[src/rtl/sha256_pkg.sv]
// Shared SHA-256 types: digest width and the match record carried through the collector FIFO.
package sha256_pkg;

  localparam int unsigned DIGEST_W    = 256;
  localparam int unsigned MATCH_IDX_W = 32;

  typedef struct packed {
    logic [MATCH_IDX_W-1:0] idx;
    logic [DIGEST_W-1:0]    digest;
  } MatchRec;

  // A bit takes part in the compare only where mask is 1.
  function automatic logic digest_match(input logic [DIGEST_W-1:0] d,
                                        input logic [DIGEST_W-1:0] t,
                                        input logic [DIGEST_W-1:0] m);
    return ((d ^ t) & m) == '0;
  endfunction

endpackage

[src/rtl/sync_fifo.sv]
// Show-ahead synchronous FIFO with clear. A push into a full FIFO is accepted when a pop
// happens in the same cycle.
module sync_fifo #(
  parameter int unsigned WIDTH = 8,
  parameter int unsigned DEPTH = 4,
  localparam int unsigned AW   = $clog2(DEPTH)
) (
  input  logic             clk_axi,
  input  logic             rst,
  input  logic             clr,
  input  logic             push,
  input  logic [WIDTH-1:0] wdata,
  input  logic             pop,
  output logic [WIDTH-1:0] rdata,
  output logic             full,
  output logic             empty,
  output logic [AW:0]      count
);

  logic [WIDTH-1:0] mem_q [DEPTH];
  logic [AW:0]      wr_ptr_q, rd_ptr_q;
  logic             do_push, do_pop;

  always_comb begin
    count   = wr_ptr_q - rd_ptr_q;
    full    = count == (AW+1)'(DEPTH);
    empty   = count == '0;
    do_pop  = pop && !empty;
    do_push = push && (!full || do_pop);
    rdata   = mem_q[rd_ptr_q[AW-1:0]];
  end

  always_ff @(posedge clk_axi) begin
    if (rst || clr) begin
      wr_ptr_q <= '0;
      rd_ptr_q <= '0;
    end else begin
      if (do_push) wr_ptr_q <= wr_ptr_q + (AW+1)'(1);
      if (do_pop)  rd_ptr_q <= rd_ptr_q + (AW+1)'(1);
    end
  end

  always_ff @(posedge clk_axi) begin
    if (!rst && !clr && do_push) mem_q[wr_ptr_q[AW-1:0]] <= wdata;
  end

endmodule

[src/rtl/hash_match_collector.sv]
// Compares each accepted digest against a masked target and queues matching {idx, digest}
// records; stalls upstream instead of ever dropping a digest.
module hash_match_collector
  import sha256_pkg::*;
#(
  parameter int unsigned FIFO_DEPTH = 4,
  parameter int unsigned IDX_W      = 32
) (
  input  logic                clk_axi,
  input  logic                rst,
  input  logic                hash_vld,
  output logic                hash_rdy,
  input  logic [DIGEST_W-1:0] hash,
  input  logic                cfg_load,
  input  logic [DIGEST_W-1:0] cfg_target,
  input  logic [DIGEST_W-1:0] cfg_mask,
  output logic                match_vld,
  input  logic                match_rdy,
  output logic [IDX_W-1:0]    match_idx,
  output logic [DIGEST_W-1:0] match_hash,
  output logic [IDX_W-1:0]    hash_count,
  output logic [IDX_W-1:0]    match_count,
  output logic                armed,
  output logic                led
);

  localparam int unsigned REC_W = $bits(MatchRec) - MATCH_IDX_W + IDX_W;
  localparam int unsigned CW    = $clog2(FIFO_DEPTH) + 1;

  logic [DIGEST_W-1:0] target_q, mask_q, s1_hash_q;
  logic [IDX_W-1:0]    hash_count_q, match_count_q, s1_idx_q;
  logic                armed_q, led_q, s1_match_q;

  logic             hit, accept, push, pop;
  logic             fifo_full, fifo_empty;
  logic [REC_W-1:0] fifo_rdata;
  logic [CW-1:0]    fifo_count;
  logic             unused_fifo_count;

  assign unused_fifo_count = ^fifo_count;

  always_comb begin
    hit       = armed_q && digest_match(hash, target_q, mask_q);
    pop       = !fifo_empty && match_rdy;
    push      = s1_match_q && (!fifo_full || pop);
    // Only a match stuck in S1 (or a config load) ever blocks upstream.
    hash_rdy  = !cfg_load && !(s1_match_q && !push);
    accept    = hash_vld && hash_rdy;
    match_vld = !fifo_empty;
    match_idx  = fifo_empty ? '0 : fifo_rdata[REC_W-1 -: IDX_W];
    match_hash = fifo_empty ? '0 : fifo_rdata[DIGEST_W-1:0];
    hash_count  = hash_count_q;
    match_count = match_count_q;
    armed       = armed_q;
    led         = led_q;
  end

  always_ff @(posedge clk_axi) begin
    if (rst) begin
      target_q      <= '0;
      mask_q        <= '0;
      armed_q       <= 1'b0;
      led_q         <= 1'b0;
      hash_count_q  <= '0;
      match_count_q <= '0;
      s1_match_q    <= 1'b0;
      s1_idx_q      <= '0;
      s1_hash_q     <= '0;
    end else if (cfg_load) begin
      target_q      <= cfg_target;
      mask_q        <= cfg_mask;
      armed_q       <= 1'b1;
      led_q         <= 1'b0;
      hash_count_q  <= '0;
      match_count_q <= '0;
      s1_match_q    <= 1'b0;
      s1_idx_q      <= '0;
      s1_hash_q     <= '0;
    end else begin
      // S1 only remembers matches; a non-match is simply not retained.
      if (accept) begin
        hash_count_q <= hash_count_q + IDX_W'(1);
        s1_match_q   <= hit;
        s1_idx_q     <= hash_count_q;
        s1_hash_q    <= hash;
      end else if (push) begin
        s1_match_q <= 1'b0;
      end
      if (push) begin
        match_count_q <= match_count_q + IDX_W'(1);
        led_q         <= 1'b1;
      end
    end
  end

  sync_fifo #(
    .WIDTH (REC_W),
    .DEPTH (FIFO_DEPTH)
  ) u_fifo (
    .clk_axi (clk_axi),
    .rst     (rst),
    .clr     (cfg_load),
    .push    (push),
    .wdata   ({s1_idx_q, s1_hash_q}),
    .pop     (pop),
    .rdata   (fifo_rdata),
    .full    (fifo_full),
    .empty   (fifo_empty),
    .count   (fifo_count)
  );

endmodule

[config.mk]
export PLATFORM = asap7
export DESIGN_NAME = hash_match_collector
export DESIGN_NICKNAME = d
export VERILOG_FILES = /design/src/rtl/sha256_pkg.sv /design/src/rtl/sync_fifo.sv /design/src/rtl/hash_match_collector.sv
export SDC_FILE = /design/constraint.sdc
export NUM_CORES = 2
export LEC_CHECK = 0
export CORE_ASPECT_RATIO = 1.5
export CORE_MARGIN = 2.5
export CORE_UTILIZATION = 31
export CORNER = TC
export CTS_CLUSTER_SIZE = 28
export DETAILED_ROUTE_END_ITERATION = 10
export DONT_BUFFER_PORTS = 1
export PLACE_DENSITY = 0.58
export RECOVER_POWER = 100
export SLEW_MARGIN = 25
export SYNTH_ARGS = -nofsm -noshare
export SYNTH_HDL_FRONTEND = slang
export SYNTH_SLANG_ARGS = --single-unit
[constraint.sdc]
# times in ps, capacitances in fF
create_clock -name clk_axi -period 549 [get_ports clk_axi]
set_input_delay 27.45 -clock clk_axi [delete_from_list [all_inputs] [get_ports clk_axi]]
set_output_delay 27.45 -clock clk_axi [all_outputs]
set_load 2 [all_outputs]
[asap7_excerpts/config.mk]
# From asap7/config.mk (excerpt)
# A value set with ?= is a default, which the design's own settings replace.
export DONT_USE_CELLS          = *x1p*_ASAP7* *xp*_ASAP7*
export DONT_USE_CELLS          += SDF* ICG*
export MIN_ROUTING_LAYER       ?= M2
export MIN_CLK_ROUTING_LAYER   ?= M4
export MAX_ROUTING_LAYER       ?= M7
[asap7_excerpts/tech.lef]
# From asap7/lef/asap7_tech_1x_201209.lef (excerpt)
LAYER M1
  TYPE ROUTING ;
  DIRECTION VERTICAL ;
  PITCH 0.036 ;
  WIDTH 0.018 ;
END M1
LAYER M2
  TYPE ROUTING ;
  DIRECTION HORIZONTAL ;
  WIDTH 0.018 ;
  PITCH 0.045 0.036 ;
END M2
LAYER M3
  TYPE ROUTING ;
  DIRECTION VERTICAL ;
  PITCH 0.036 ;
  WIDTH 0.018 ;
END M3
LAYER M4
  TYPE ROUTING ;
  DIRECTION HORIZONTAL ;
  PITCH 0.048 ;
  WIDTH 0.024 ;
END M4
LAYER M5
  TYPE ROUTING ;
  DIRECTION VERTICAL ;
  PITCH 0.048 ;
  WIDTH 0.024 ;
END M5
LAYER M6
  TYPE ROUTING ;
  DIRECTION HORIZONTAL ;
  PITCH 0.064 ;
  WIDTH 0.032 ;
END M6
LAYER M7
  TYPE ROUTING ;
  DIRECTION VERTICAL ;
  PITCH 0.064 ;
  WIDTH 0.032 ;
  TYPE ROUTING ;
  DIRECTION VERTICAL ;
END M7
# From asap7/lef/asap7sc7p5t_28_R_1x_220121a.lef (excerpt)
SITE asap7sc7p5t
  CLASS CORE ;
  SIZE 0.054 BY 0.270 ;
END asap7sc7p5t
[asap7_excerpts/setRC.tcl]
# From asap7/setRC.tcl (excerpt)
# Resistance in kohm and capacitance in fF, per um of wire. Final timing uses extracted values instead.
set_layer_rc -layer M2 -resistance 4.62311E-02 -capacitance 1.84542E-01
set_layer_rc -layer M3 -resistance 3.63251E-02 -capacitance 1.53955E-01
set_layer_rc -layer M4 -resistance 2.03083E-02 -capacitance 1.89434E-01
set_layer_rc -layer M5 -resistance 1.93005E-02 -capacitance 1.71593E-01
set_layer_rc -layer M6 -resistance 1.18619E-02 -capacitance 1.76146E-01
set_layer_rc -layer M7 -resistance 1.25311E-02 -capacitance 1.47030E-01
set_wire_rc -signal -resistance 3.23151E-02 -capacitance 1.73323E-01
set_wire_rc -clock -resistance 5.13971E-02 -capacitance 1.44549E-01
[asap7_excerpts/cells.lib]
/* Parts of the Liberty data used for synthesis and timing (excerpt, values as in the source). It
   holds, for a selection of cell families, the type with the most total area after synthesis. It
   also covers part of the worst setup path after synthesis. Delay tables are given for some arcs of
   that path, cut to the rows and columns near its slews and loads. Where several tables fit an
   arc's edges, the slowest sets its delay; tables that set no delay on this path are left out.
   Units and nominal conditions, the same in each file, are given once. Other cells, attributes and
   tables are omitted. */
/* asap7/lib/NLDM/asap7sc7p5t_AO_RVT_TT_nldm_211120.lib.gz */
library (asap7sc7p5t_AO_RVT_TT_nldm_211120) {
  delay_model : table_lookup;
  capacitive_load_unit (1,ff);
  leakage_power_unit : "1pW";
  time_unit : "1ps";
  voltage_unit : "1V";
  input_threshold_pct_fall : 50;
  input_threshold_pct_rise : 50;
  nom_temperature : 25;
  nom_voltage : 0.7;
  output_threshold_pct_fall : 50;
  output_threshold_pct_rise : 50;
  slew_lower_threshold_pct_fall : 10;
  slew_lower_threshold_pct_rise : 10;
  slew_upper_threshold_pct_fall : 90;
  slew_upper_threshold_pct_rise : 90;
  operating_conditions (PVT_0P7V_25C) {
    process : 1;
    temperature : 25;
    voltage : 0.7;
  }
  cell (AOI21x1_ASAP7_75t_R) {
    area : 0.11664;
    leakage_power () {
      value : 126.959;
    }
    pin (Y) {
      direction : output;
      function : "(!A1 * !B) + (!A2 * !B)";
    }
    pin (A1) {
      direction : input;
      capacitance : 1.11252;
      rise_capacitance : 1.09883;
      fall_capacitance : 1.11252;
    }
    pin (A2) {
      direction : input;
      capacitance : 0.963289;
      rise_capacitance : 0.963289;
      fall_capacitance : 0.962465;
    }
    pin (B) {
      direction : input;
      capacitance : 1.13437;
      rise_capacitance : 1.13437;
      fall_capacitance : 1.1324;
    }
  }
}
/* asap7/lib/NLDM/asap7sc7p5t_INVBUF_RVT_TT_nldm_220122.lib.gz */
library (asap7sc7p5t_INVBUF_RVT_TT_nldm_211120) {
  lu_table_template (delay_template_7x7_x1) {
    variable_1 : input_net_transition;
    variable_2 : total_output_net_capacitance;
  }
  cell (BUFx2_ASAP7_75t_R) {
    area : 0.0729;
    leakage_power () {
      value : 136.426;
    }
    pin (Y) {
      direction : output;
      function : "A";
    }
    pin (A) {
      direction : input;
      capacitance : 0.534279;
      rise_capacitance : 0.534279;
      fall_capacitance : 0.53423;
    }
  }
  cell (BUFx6f_ASAP7_75t_R) {
    area : 0.1458;
    pin (Y) {
      direction : output;
      function : "A";
      timing () {
        related_pin : "A";
        timing_sense : positive_unate;
        timing_type : combinational;
        cell_fall (delay_template_7x7_x1) {
          index_1 ("10, 20");
          index_2 ("2.88, 5.76");
          values ( \
            "17.6858, 19.9362", \
            "21.2604, 23.4789" \
          );
        }
      }
    }
    pin (A) {
      direction : input;
      capacitance : 1.20287;
      rise_capacitance : 1.20169;
      fall_capacitance : 1.20287;
    }
  }
}
/* asap7/lib/NLDM/asap7sc7p5t_OA_RVT_TT_nldm_211120.lib.gz */
library (asap7sc7p5t_OA_RVT_TT_nldm_211120) {
  cell (OA211x2_ASAP7_75t_R) {
    area : 0.11664;
    leakage_power () {
      value : 158.446;
    }
    pin (Y) {
      direction : output;
      function : "(A1 * B * C) + (A2 * B * C)";
    }
    pin (A1) {
      direction : input;
      capacitance : 0.488092;
      rise_capacitance : 0.483123;
      fall_capacitance : 0.488092;
    }
    pin (A2) {
      direction : input;
      capacitance : 0.516908;
      rise_capacitance : 0.516651;
      fall_capacitance : 0.516908;
    }
    pin (B) {
      direction : input;
      capacitance : 0.393812;
      rise_capacitance : 0.393812;
      fall_capacitance : 0.387549;
    }
    pin (C) {
      direction : input;
      capacitance : 0.404454;
      rise_capacitance : 0.404454;
      fall_capacitance : 0.395856;
    }
  }
}
/* asap7/lib/NLDM/asap7sc7p5t_SEQ_RVT_TT_nldm_220123.lib */
library (asap7sc7p5t_SEQ_RVT_TT_nldm_220123) {
  cell (DFFHQNx1_ASAP7_75t_R) {
    area : 0.2916;
    leakage_power () {
      value : 229.737;
    }
    pin (QN) {
      direction : output;
      function : "IQN";
    }
    pin (CLK) {
      direction : input;
      capacitance : 0.474736;
      rise_capacitance : 0.474467;
      fall_capacitance : 0.474736;
    }
    pin (D) {
      direction : input;
      capacitance : 0.558822;
      rise_capacitance : 0.558822;
      fall_capacitance : 0.555706;
    }
    ff (IQN,IQNN) {
      clocked_on : "CLK";
      next_state : "!D";
    }
  }
}
/* asap7/lib/NLDM/asap7sc7p5t_SIMPLE_RVT_TT_nldm_211120.lib.gz */
library (asap7sc7p5t_SIMPLE_RVT_TT_nldm_211120) {
  lu_table_template (delay_template_7x7_x1) {
    variable_1 : input_net_transition;
    variable_2 : total_output_net_capacitance;
  }
  cell (AND4x2_ASAP7_75t_R) {
    area : 0.11664;
    pin (Y) {
      direction : output;
      function : "(A * B * C * D)";
      timing () {
        related_pin : "D";
        timing_sense : positive_unate;
        timing_type : combinational;
        cell_fall (delay_template_7x7_x1) {
          index_1 ("10, 20");
          index_2 ("1.44, 2.88, 5.76");
          values ( \
            "20.1994, 23.2069, 28.4141", \
            "23.9478, 26.9531, 32.1482" \
          );
        }
      }
    }
    pin (A) {
      direction : input;
      capacitance : 0.594102;
      rise_capacitance : 0.593134;
      fall_capacitance : 0.594102;
    }
    pin (B) {
      direction : input;
      capacitance : 0.551155;
      rise_capacitance : 0.551155;
      fall_capacitance : 0.540222;
    }
    pin (C) {
      direction : input;
      capacitance : 0.548683;
      rise_capacitance : 0.548683;
      fall_capacitance : 0.536434;
    }
    pin (D) {
      direction : input;
      capacitance : 0.565816;
      rise_capacitance : 0.565816;
      fall_capacitance : 0.553128;
    }
  }
  cell (NAND2x1_ASAP7_75t_R) {
    area : 0.08748;
    leakage_power () {
      value : 91.2355;
    }
    pin (Y) {
      direction : output;
      function : "(!A) + (!B)";
    }
    pin (A) {
      direction : input;
      capacitance : 0.990183;
      rise_capacitance : 0.990183;
      fall_capacitance : 0.953971;
    }
    pin (B) {
      direction : input;
      capacitance : 0.990331;
      rise_capacitance : 0.988843;
      fall_capacitance : 0.990331;
    }
  }
  cell (OR5x1_ASAP7_75t_R) {
    area : 0.11664;
    pin (Y) {
      direction : output;
      function : "(A) + (B) + (C) + (D) + (E)";
      timing () {
        related_pin : "E";
        timing_sense : positive_unate;
        timing_type : combinational;
        cell_fall (delay_template_7x7_x1) {
          index_1 ("10, 20, 40");
          index_2 ("0.72, 1.44");
          values ( \
            "46.5301, 51.051", \
            "48.4148, 52.9409", \
            "51.6454, 56.1852" \
          );
        }
      }
    }
    pin (A) {
      direction : input;
      capacitance : 0.516661;
      rise_capacitance : 0.516661;
      fall_capacitance : 0.515297;
    }
    pin (B) {
      direction : input;
      capacitance : 0.469667;
      rise_capacitance : 0.458156;
      fall_capacitance : 0.469667;
    }
    pin (C) {
      direction : input;
      capacitance : 0.468006;
      rise_capacitance : 0.456165;
      fall_capacitance : 0.468006;
    }
    pin (D) {
      direction : input;
      capacitance : 0.468636;
      rise_capacitance : 0.457041;
      fall_capacitance : 0.468636;
    }
    pin (E) {
      direction : input;
      capacitance : 0.505944;
      rise_capacitance : 0.493509;
      fall_capacitance : 0.505944;
    }
  }
  cell (XNOR2x2_ASAP7_75t_R) {
    area : 0.16038;
    pin (Y) {
      direction : output;
      function : "(A * B) + (!A * !B)";
      timing () {
        related_pin : "A";
        timing_sense : negative_unate;
        timing_type : combinational;
        when : "!B";
        cell_fall (delay_template_7x7_x1) {
          index_1 ("40, 80, 160");
          index_2 ("1.44, 2.88");
          values ( \
            "43.2003, 46.8208", \
            "49.7252, 53.332", \
            "58.8622, 62.4794" \
          );
        }
      }
    }
    pin (A) {
      direction : input;
      capacitance : 0.972655;
      rise_capacitance : 0.968393;
      fall_capacitance : 0.972655;
    }
    pin (B) {
      direction : input;
      capacitance : 0.940348;
      rise_capacitance : 0.940348;
      fall_capacitance : 0.83577;
    }
  }
}
Word level (Yosys, flattened, before mapping)
Memories as Yosys holds them, arrays and structs flattened. A register that Yosys moved wholly into a read port is not among the register bits.
Index checks and enable logic that the tools add are counted.
- add/subtract/negate cells: 5
- equality and inequality tests: 1
- muxes and demuxes: 8
- bitwise gates (word level): 2
- reductions and logical operators: 23
- operator list (cell ; count):
    $and A256 B256 Y256 ; 1
    $logic_not A256 Y1 ; 1
    $mux W256 ; 1
    $xor A256 B256 Y256 ; 1
    $add A32 B1 Y32 const B ; 2
    $mux W32 ; 1
    $logic_and A1 B1 Y1 ; 10
    $add A3 B1 Y3 const B ; 2
    $logic_not A1 Y1 ; 6
    $mux W1 ; 4
    $mux W2 ; 2
    $eq A3 B3 Y1 const B ; 1
    $logic_not A3 Y1 ; 1
    $logic_or A1 B1 Y1 ; 3
    $sub A3 B3 Y3 ; 1
    $reduce_bool A2 Y1 ; 1
    $reduce_or A2 Y1 ; 1
- register bits after elaboration: 873
- bits in writable memories: 1152
- input bits: 773
- output and inout bits: 356
- word-level logic and storage cells: 51
- memories: 1
- memories (memory ; words ; width ; rd ports ; clocked after Yosys merged registers in ; wr ports ; line ; source):
    u_fifo.mem_q ; 4 ; 288 ; 1 ; 1 ; 1 ; sync_fifo.sv:20 ; logic [WIDTH-1:0] mem_q [DEPTH];

Logic depth before layout (Yosys ltp)
- word-level depth: 12
- depth in mapped cells: 10
- gate-level depth less buffers: 7

Modules after synthesis
Synthesis repeated with hierarchy kept, for this count alone.
- cell total of the unflattened synthesis: 10101
- area, all modules: 1319.023 µm²
- by module, submodules not included (module ; times used ; cells an instance ; area an instance (µm²) ; seq. area each (µm²)):
    sync_fifo ; 1 ; 6004 ; 751.205 ; 338.256
    hash_match_collector ; 1 ; 4097 ; 567.818 ; 252.817

Worst setup path after synthesis
No wires, ideal clock.
- kind: reg-to-reg
- start: reg u_fifo.wr_ptr_q[1]
- end: reg match_count_q[26], in the netlist match_count[26]
- arrival time: 373.8 ps
- required time: 542.2 ps
- setup slack: 168.5 ps
- stages on the path, launching flop included: 9
- buffers on the path: 1
- clock period less this slack: 380.5 ps
- path through: DFFHQNx1 XNOR2x2 AND4x2 OR4x2 OR4x1 BUFx6f OR3x1 OR5x1 OA211x2
- word-level cells in the longest chain between the ends: 6
- elaborated cells on any way between the ends: 8
- classes of those cells: add/sub (1); eq/ne (1); reduce/logical (6)
- ends and longest elaborated chain (item ; line ; source):
    from (decl) ; sync_fifo.sv:21 ; logic [AW:0] wr_ptr_q, rd_ptr_q;
    from (signal assigned) ; sync_fifo.sv:38 ; if (do_push) wr_ptr_q <= wr_ptr_q + (AW+1)'(1);
    $sub A3 B3 Y3 * ; sync_fifo.sv:25 ; count = wr_ptr_q - rd_ptr_q;
    $logic_not A3 Y1 ; sync_fifo.sv:27 ; empty = count == '0;
    $logic_not A1 Y1 ; hash_match_collector.sv:44 ; pop = !fifo_empty && match_rdy;
    $logic_and A1 B1 Y1 ; hash_match_collector.sv:44 ;
    $logic_or A1 B1 Y1 * ; hash_match_collector.sv:45 ; push = s1_match_q && (!fifo_full || pop);
    $logic_and A1 B1 Y1 * ; hash_match_collector.sv:45 ;
    to (signal assigned) ; hash_match_collector.sv:90 ; match_count_q <= match_count_q + IDX_W'(1);
    to (decl) ; hash_match_collector.sv:31 ; logic [IDX_W-1:0] hash_count_q, match_count_q, s1_idx_q;
Every way passes the cells marked *; elsewhere a longest branch is shown, timed or not.
A chain may end at the register's enable or synchronous reset.

The excerpt's cells in the synthesized netlist
- instances and area (cell ; count ; total area (µm²)):
    DFFHQNx1 ; 2027 ; 591.073
    NAND2x1 ; 1972 ; 172.511
    OA211x2 ; 1381 ; 161.080
    AOI21x1 ; 578 ; 67.418
    BUFx2 ; 755 ; 55.040
    XNOR2x2 ; 25 ; 4.010
    OR5x1 ; 8 ; 0.933
    BUFx6f ; 2 ; 0.292
    AND4x2 ; 1 ; 0.117
    other types (23) ; 2692 ; 247.875
    all cells ; 9441 ; 1300.346

Worst setup path after synthesis, arc by arc
No wires, ideal clock.
- kind: reg-to-reg
- clock arrival at the launching flip-flop: 0.0 ps
- arc by arc (cell ; pins ; edge in and out ; input slew (ps) ; fanout ; output load (fF) ; cell delay (ps) ; arrival at the output (ps)):
    DFFHQNx1 ; CLK to QN ; rise to rise ; 0.0 ; 5 ; 3.24 ; 59.6 ; 59.6
    XNOR2x2 ; A to Y ; rise to fall ; 40.1 ; 3 ; 2.03 ; 44.7 ; 104.3
    AND4x2 ; D to Y ; fall to fall ; 14.3 ; 3 ; 2.08 ; 23.1 ; 127.5
    OR4x2 ; C to Y ; fall to fall ; 11.3 ; 6 ; 3.98 ; 53.6 ; 181.1
    OR4x1 ; C to Y ; fall to fall ; 26.4 ; 1 ; 1.20 ; 43.0 ; 224.1
    BUFx6f ; A to Y ; fall to fall ; 17.8 ; 9 ; 5.38 ; 22.4 ; 246.5
    OR3x1 ; A to Y ; fall to fall ; 10.9 ; 4 ; 2.84 ; 36.4 ; 282.9
    OR5x1 ; E to Y ; fall to fall ; 25.8 ; 2 ; 1.29 ; 53.0 ; 335.9
    OA211x2 ; B to Y ; fall to fall ; 20.6 ; 1 ; 0.56 ; 37.9 ; 373.8
- arrival time: 373.8 ps
- required time: 542.2 ps
- setup slack: 168.5 ps

==> impl_metrics.yaml <==
outcome:
  violations: "negative hold slack, max-slew violations, negative setup slack"
  status: "finished, violations left"
final_layout:
  layout_commonest_cell: "BUFx2"
  layout_common_cells: "BUFx2, DFFHQNx1, NAND2x1"
  area_delta_synth_final_pct: 29.02
  diodes: 0
  drive_gt1_share_pct: 59.99
  nNetsFinal: 14170
synth:
  async_reset_ff_share_pct: 0
  synth-main-ff-cell: "DFFHQNx1"
  synth_nets: 10210
  netlist_area_mm2: 0.001300
  yosys.area_share.simple_pct: 18.59
  yosys_warnings: 1
  syn_avg_cell_area_um2: 0.1377
  synth_comb_area_leader: "compound AO/OA/AOI/OAI gates"
  synth_compound_area_share_pct: 25.99
  seq_area_frac_synth_pct: 45.46
  synth_fa_ha_area_share_pct: 0
  ys_types: 32
  ys_ff_latch: 2027
  synth_xor_xnor_area_share_pct: 3.504
  synthCells: 9441
sta:
  setup_slack_ps: -8.500
  setup_viol: 14
  fin_crit_ps: 557.5
  worstMarginPinSlew_ps: 372.6
  rsz0062_at_grt: "true"
  max_freq_ghz: 1.794
  hold_violations: 61
  holdWs_ps: -45.71
  relSlewSlack_pct: -16.43
  finClkSkew_ps: 17.82
  slew_violations: 161
  fin_crit_sh_pct: 101.5
  setup_tns_ps: -58.04
die:
  core_mm2: 0.004178
  rows: 293
  die-area_mm2: 0.004881
  fp.dieH_um: 84.32
  die_w_um: 57.88
  start_util_pct: 31.12
  pin_count: 1129
detailed_routing:
  wl_m3_mm: 23.98
  drt-m2-wl_mm: 17.70
  dr.pass1.iters: 7
  vias: 110600
  routed-wl-m4_mm: 8.203
  viasPerCell: 7.694
  drt_iter0_markers: 2708
  wl_per_cell_um: 3.670
  wirelength_mm: 52.74
  drc: 0
  ant_nets: 0
grt:
  grt_overflow_total: 0
  grt_usage_pct: 11.22
  grt_max_degree: 141
  grt_pass1_wl_mm: 63.53
  grt_pass1_vias: 84290
flow_run:
  maxCapViolCount: 0
worst_setup_path:
  setup.worst_path.class: "in -> reg"
  cp-end-kind: "register"
  start_kind: "input port"
  cp_max_fo: 64
  cp.required_ps: 664
  worst_ep_arrival_time_ps: 673
  worst_r2r_path_depth: 11
power:
  p_total_uw: 9876
  irDropWorstVdd_v: 0.004419
  power.leakage_uw: 1.770
  power_density_mw_per_mm2: 5886
placed_design:
  dp_hpwl_mm: 34.87
  portBuffers: 0
  dp_slack_ps: 89.58
  place_congestion: 0.5903
clock_tree:
  cts_tree: "done"
  cts_sinks: 2027
  clkTransAtPathRegs_ps: 17
  clock_latency_ps: 131
  ctsRootBufferMaster: "BUFx16f"
  cts-buffers-inserted: 111
  clockBufferDepth: 4
  cts_setup_buffers: 0
  cts_htree_levels: 3
worst_hold_path:
  hold_depth: 3
  hold_path.class: "in -> reg"
## final cells by class
type | instances | area, um2
fill | 17760 | 2500
multi-input combinational | 6004 | 625.4
sequential | 2027 | 591.1
timing repair buffer | 4604 | 342.5
clock buffer | 173 | 59.62
inverter | 652 | 28.84
tap | 881 | 25.69
clock inverter | 28 | 4.607
## layer usage
metal,share of wire [%],vias to the layer above,track usage [%]
M4,16,1265,6.241
M6,0.023,4,0.01885
M1,-,39640,-
M5,5.4,16,2.733
M7,0.011,-,0
M2,34,60430,24.24
M3,45,9201,21.71
## cells in the mapped netlist, types with 3 or more instances
| cell | instances | area, um2 |
|---|---|---|
| AND2x2 | 603 | 52.75 |
| INVx1 | 652 | 28.52 |
| OA22x2 | 121 | 17.64 |
| OA222x2 | 3 | 0.5249 |
| AND5x1 | 5 | 0.5832 |
| OR2x2 | 20 | 1.750 |
| BUFx2 | 755 | 55.04 |
| XNOR2x2 | 25 | 4.010 |
| AND3x1 | 39 | 3.412 |
| OA211x2 | 1381 | 161.1 |
| OR5x1 | 8 | 0.9331 |
| NOR3x1 | 3 | 0.4811 |
| AND4x1 | 40 | 4.082 |
| OAI21x1 | 17 | 1.983 |
| XOR2x2 | 258 | 41.38 |
| NOR2x1 | 5 | 0.4374 |
| DFFHQNx1 | 2027 | 591.1 |
| OR4x1 | 19 | 1.939 |
| NAND2x1 | 1972 | 172.5 |
| OR3x1 | 29 | 2.537 |
| AOI21x1 | 578 | 67.42 |
| OA21x2 | 868 | 88.59 |
## sequential cells by signal, summed over array words and instances, names as in the netlist, named ones only
| name | cells |
|---|---|
| s1_idx_q | 32 |
| led | 1 |
| mask_q | 256 |
| hash_count | 32 |
| match_count | 32 |
| u_fifo.rd_ptr_q | 3 |
| s1_hash_q | 256 |
| target_q | 256 |
| u_fifo.mem_q | 1152 |
| armed | 1 |
| s1_match_q | 1 |
| u_fifo.wr_ptr_q | 3 |
## worst paths after layout
| kind | from | to | slack [ps] |
|---|---|---|---|
| max | cfg_load | mask_q[19] | -8 |
| min | cfg_mask[87] | mask_q[87] | -46 |
| max reg2reg | u_fifo.wr_ptr_q[0] | s1_hash_q[70] | 12 |
| min reg2reg | u_fifo.mem_q[0][255] | u_fifo.mem_q[0][255] | 54 |
## report_power, final
group	switching, uW	internal [uW]	total [uW]
combinational	494	687	1180
clock	1670	2440	4110
sequential	111	4470	4580
total	2280	7600	9880
## cells by family (layout without fill, tap and decap cells)
family          count (synthesis)  in the layout
compound gates               2974           2974
buf+inv                      1410           5457
xor+xnor                      284            284
flops                        2027           2027
simple gates                 2746           2746
## what timing repair did
action	4_1_cts	5_1_grt
resized for setup	4	2
pin swaps	0	1
hold endpoints to repair	895	681
endpoints found under the setup margin	119	13
hold buffers	1995	2396
## critical path, cell delays in order
cell	delay, ps
BUFx2	17
BUFx2	22
BUFx2	34
INVx1	155
BUFx2	132
BUFx4f	85
NAND2x1	21
OA211x2	44
BUFx2	22
BUFx2	18
BUFx2	18
## stage by stage
step / hold slack (ps) / std cells / instance area (um2) / util, %
global placement: 46.70 / 9767 / 1294 / 30.97
detailed placement: 46.84 / 9768 / 1294 / 30.98
CTS: -90.32 / 11960 / 1504 / 36.01
finish: -45.71 / 14370 / 1678 / 40.16
global route: -56.85 / 14370 / 1678 / 40.16
floorplan: 46.59 / 9441 / 1300 / -
Power figures use the tool's default switching activity.
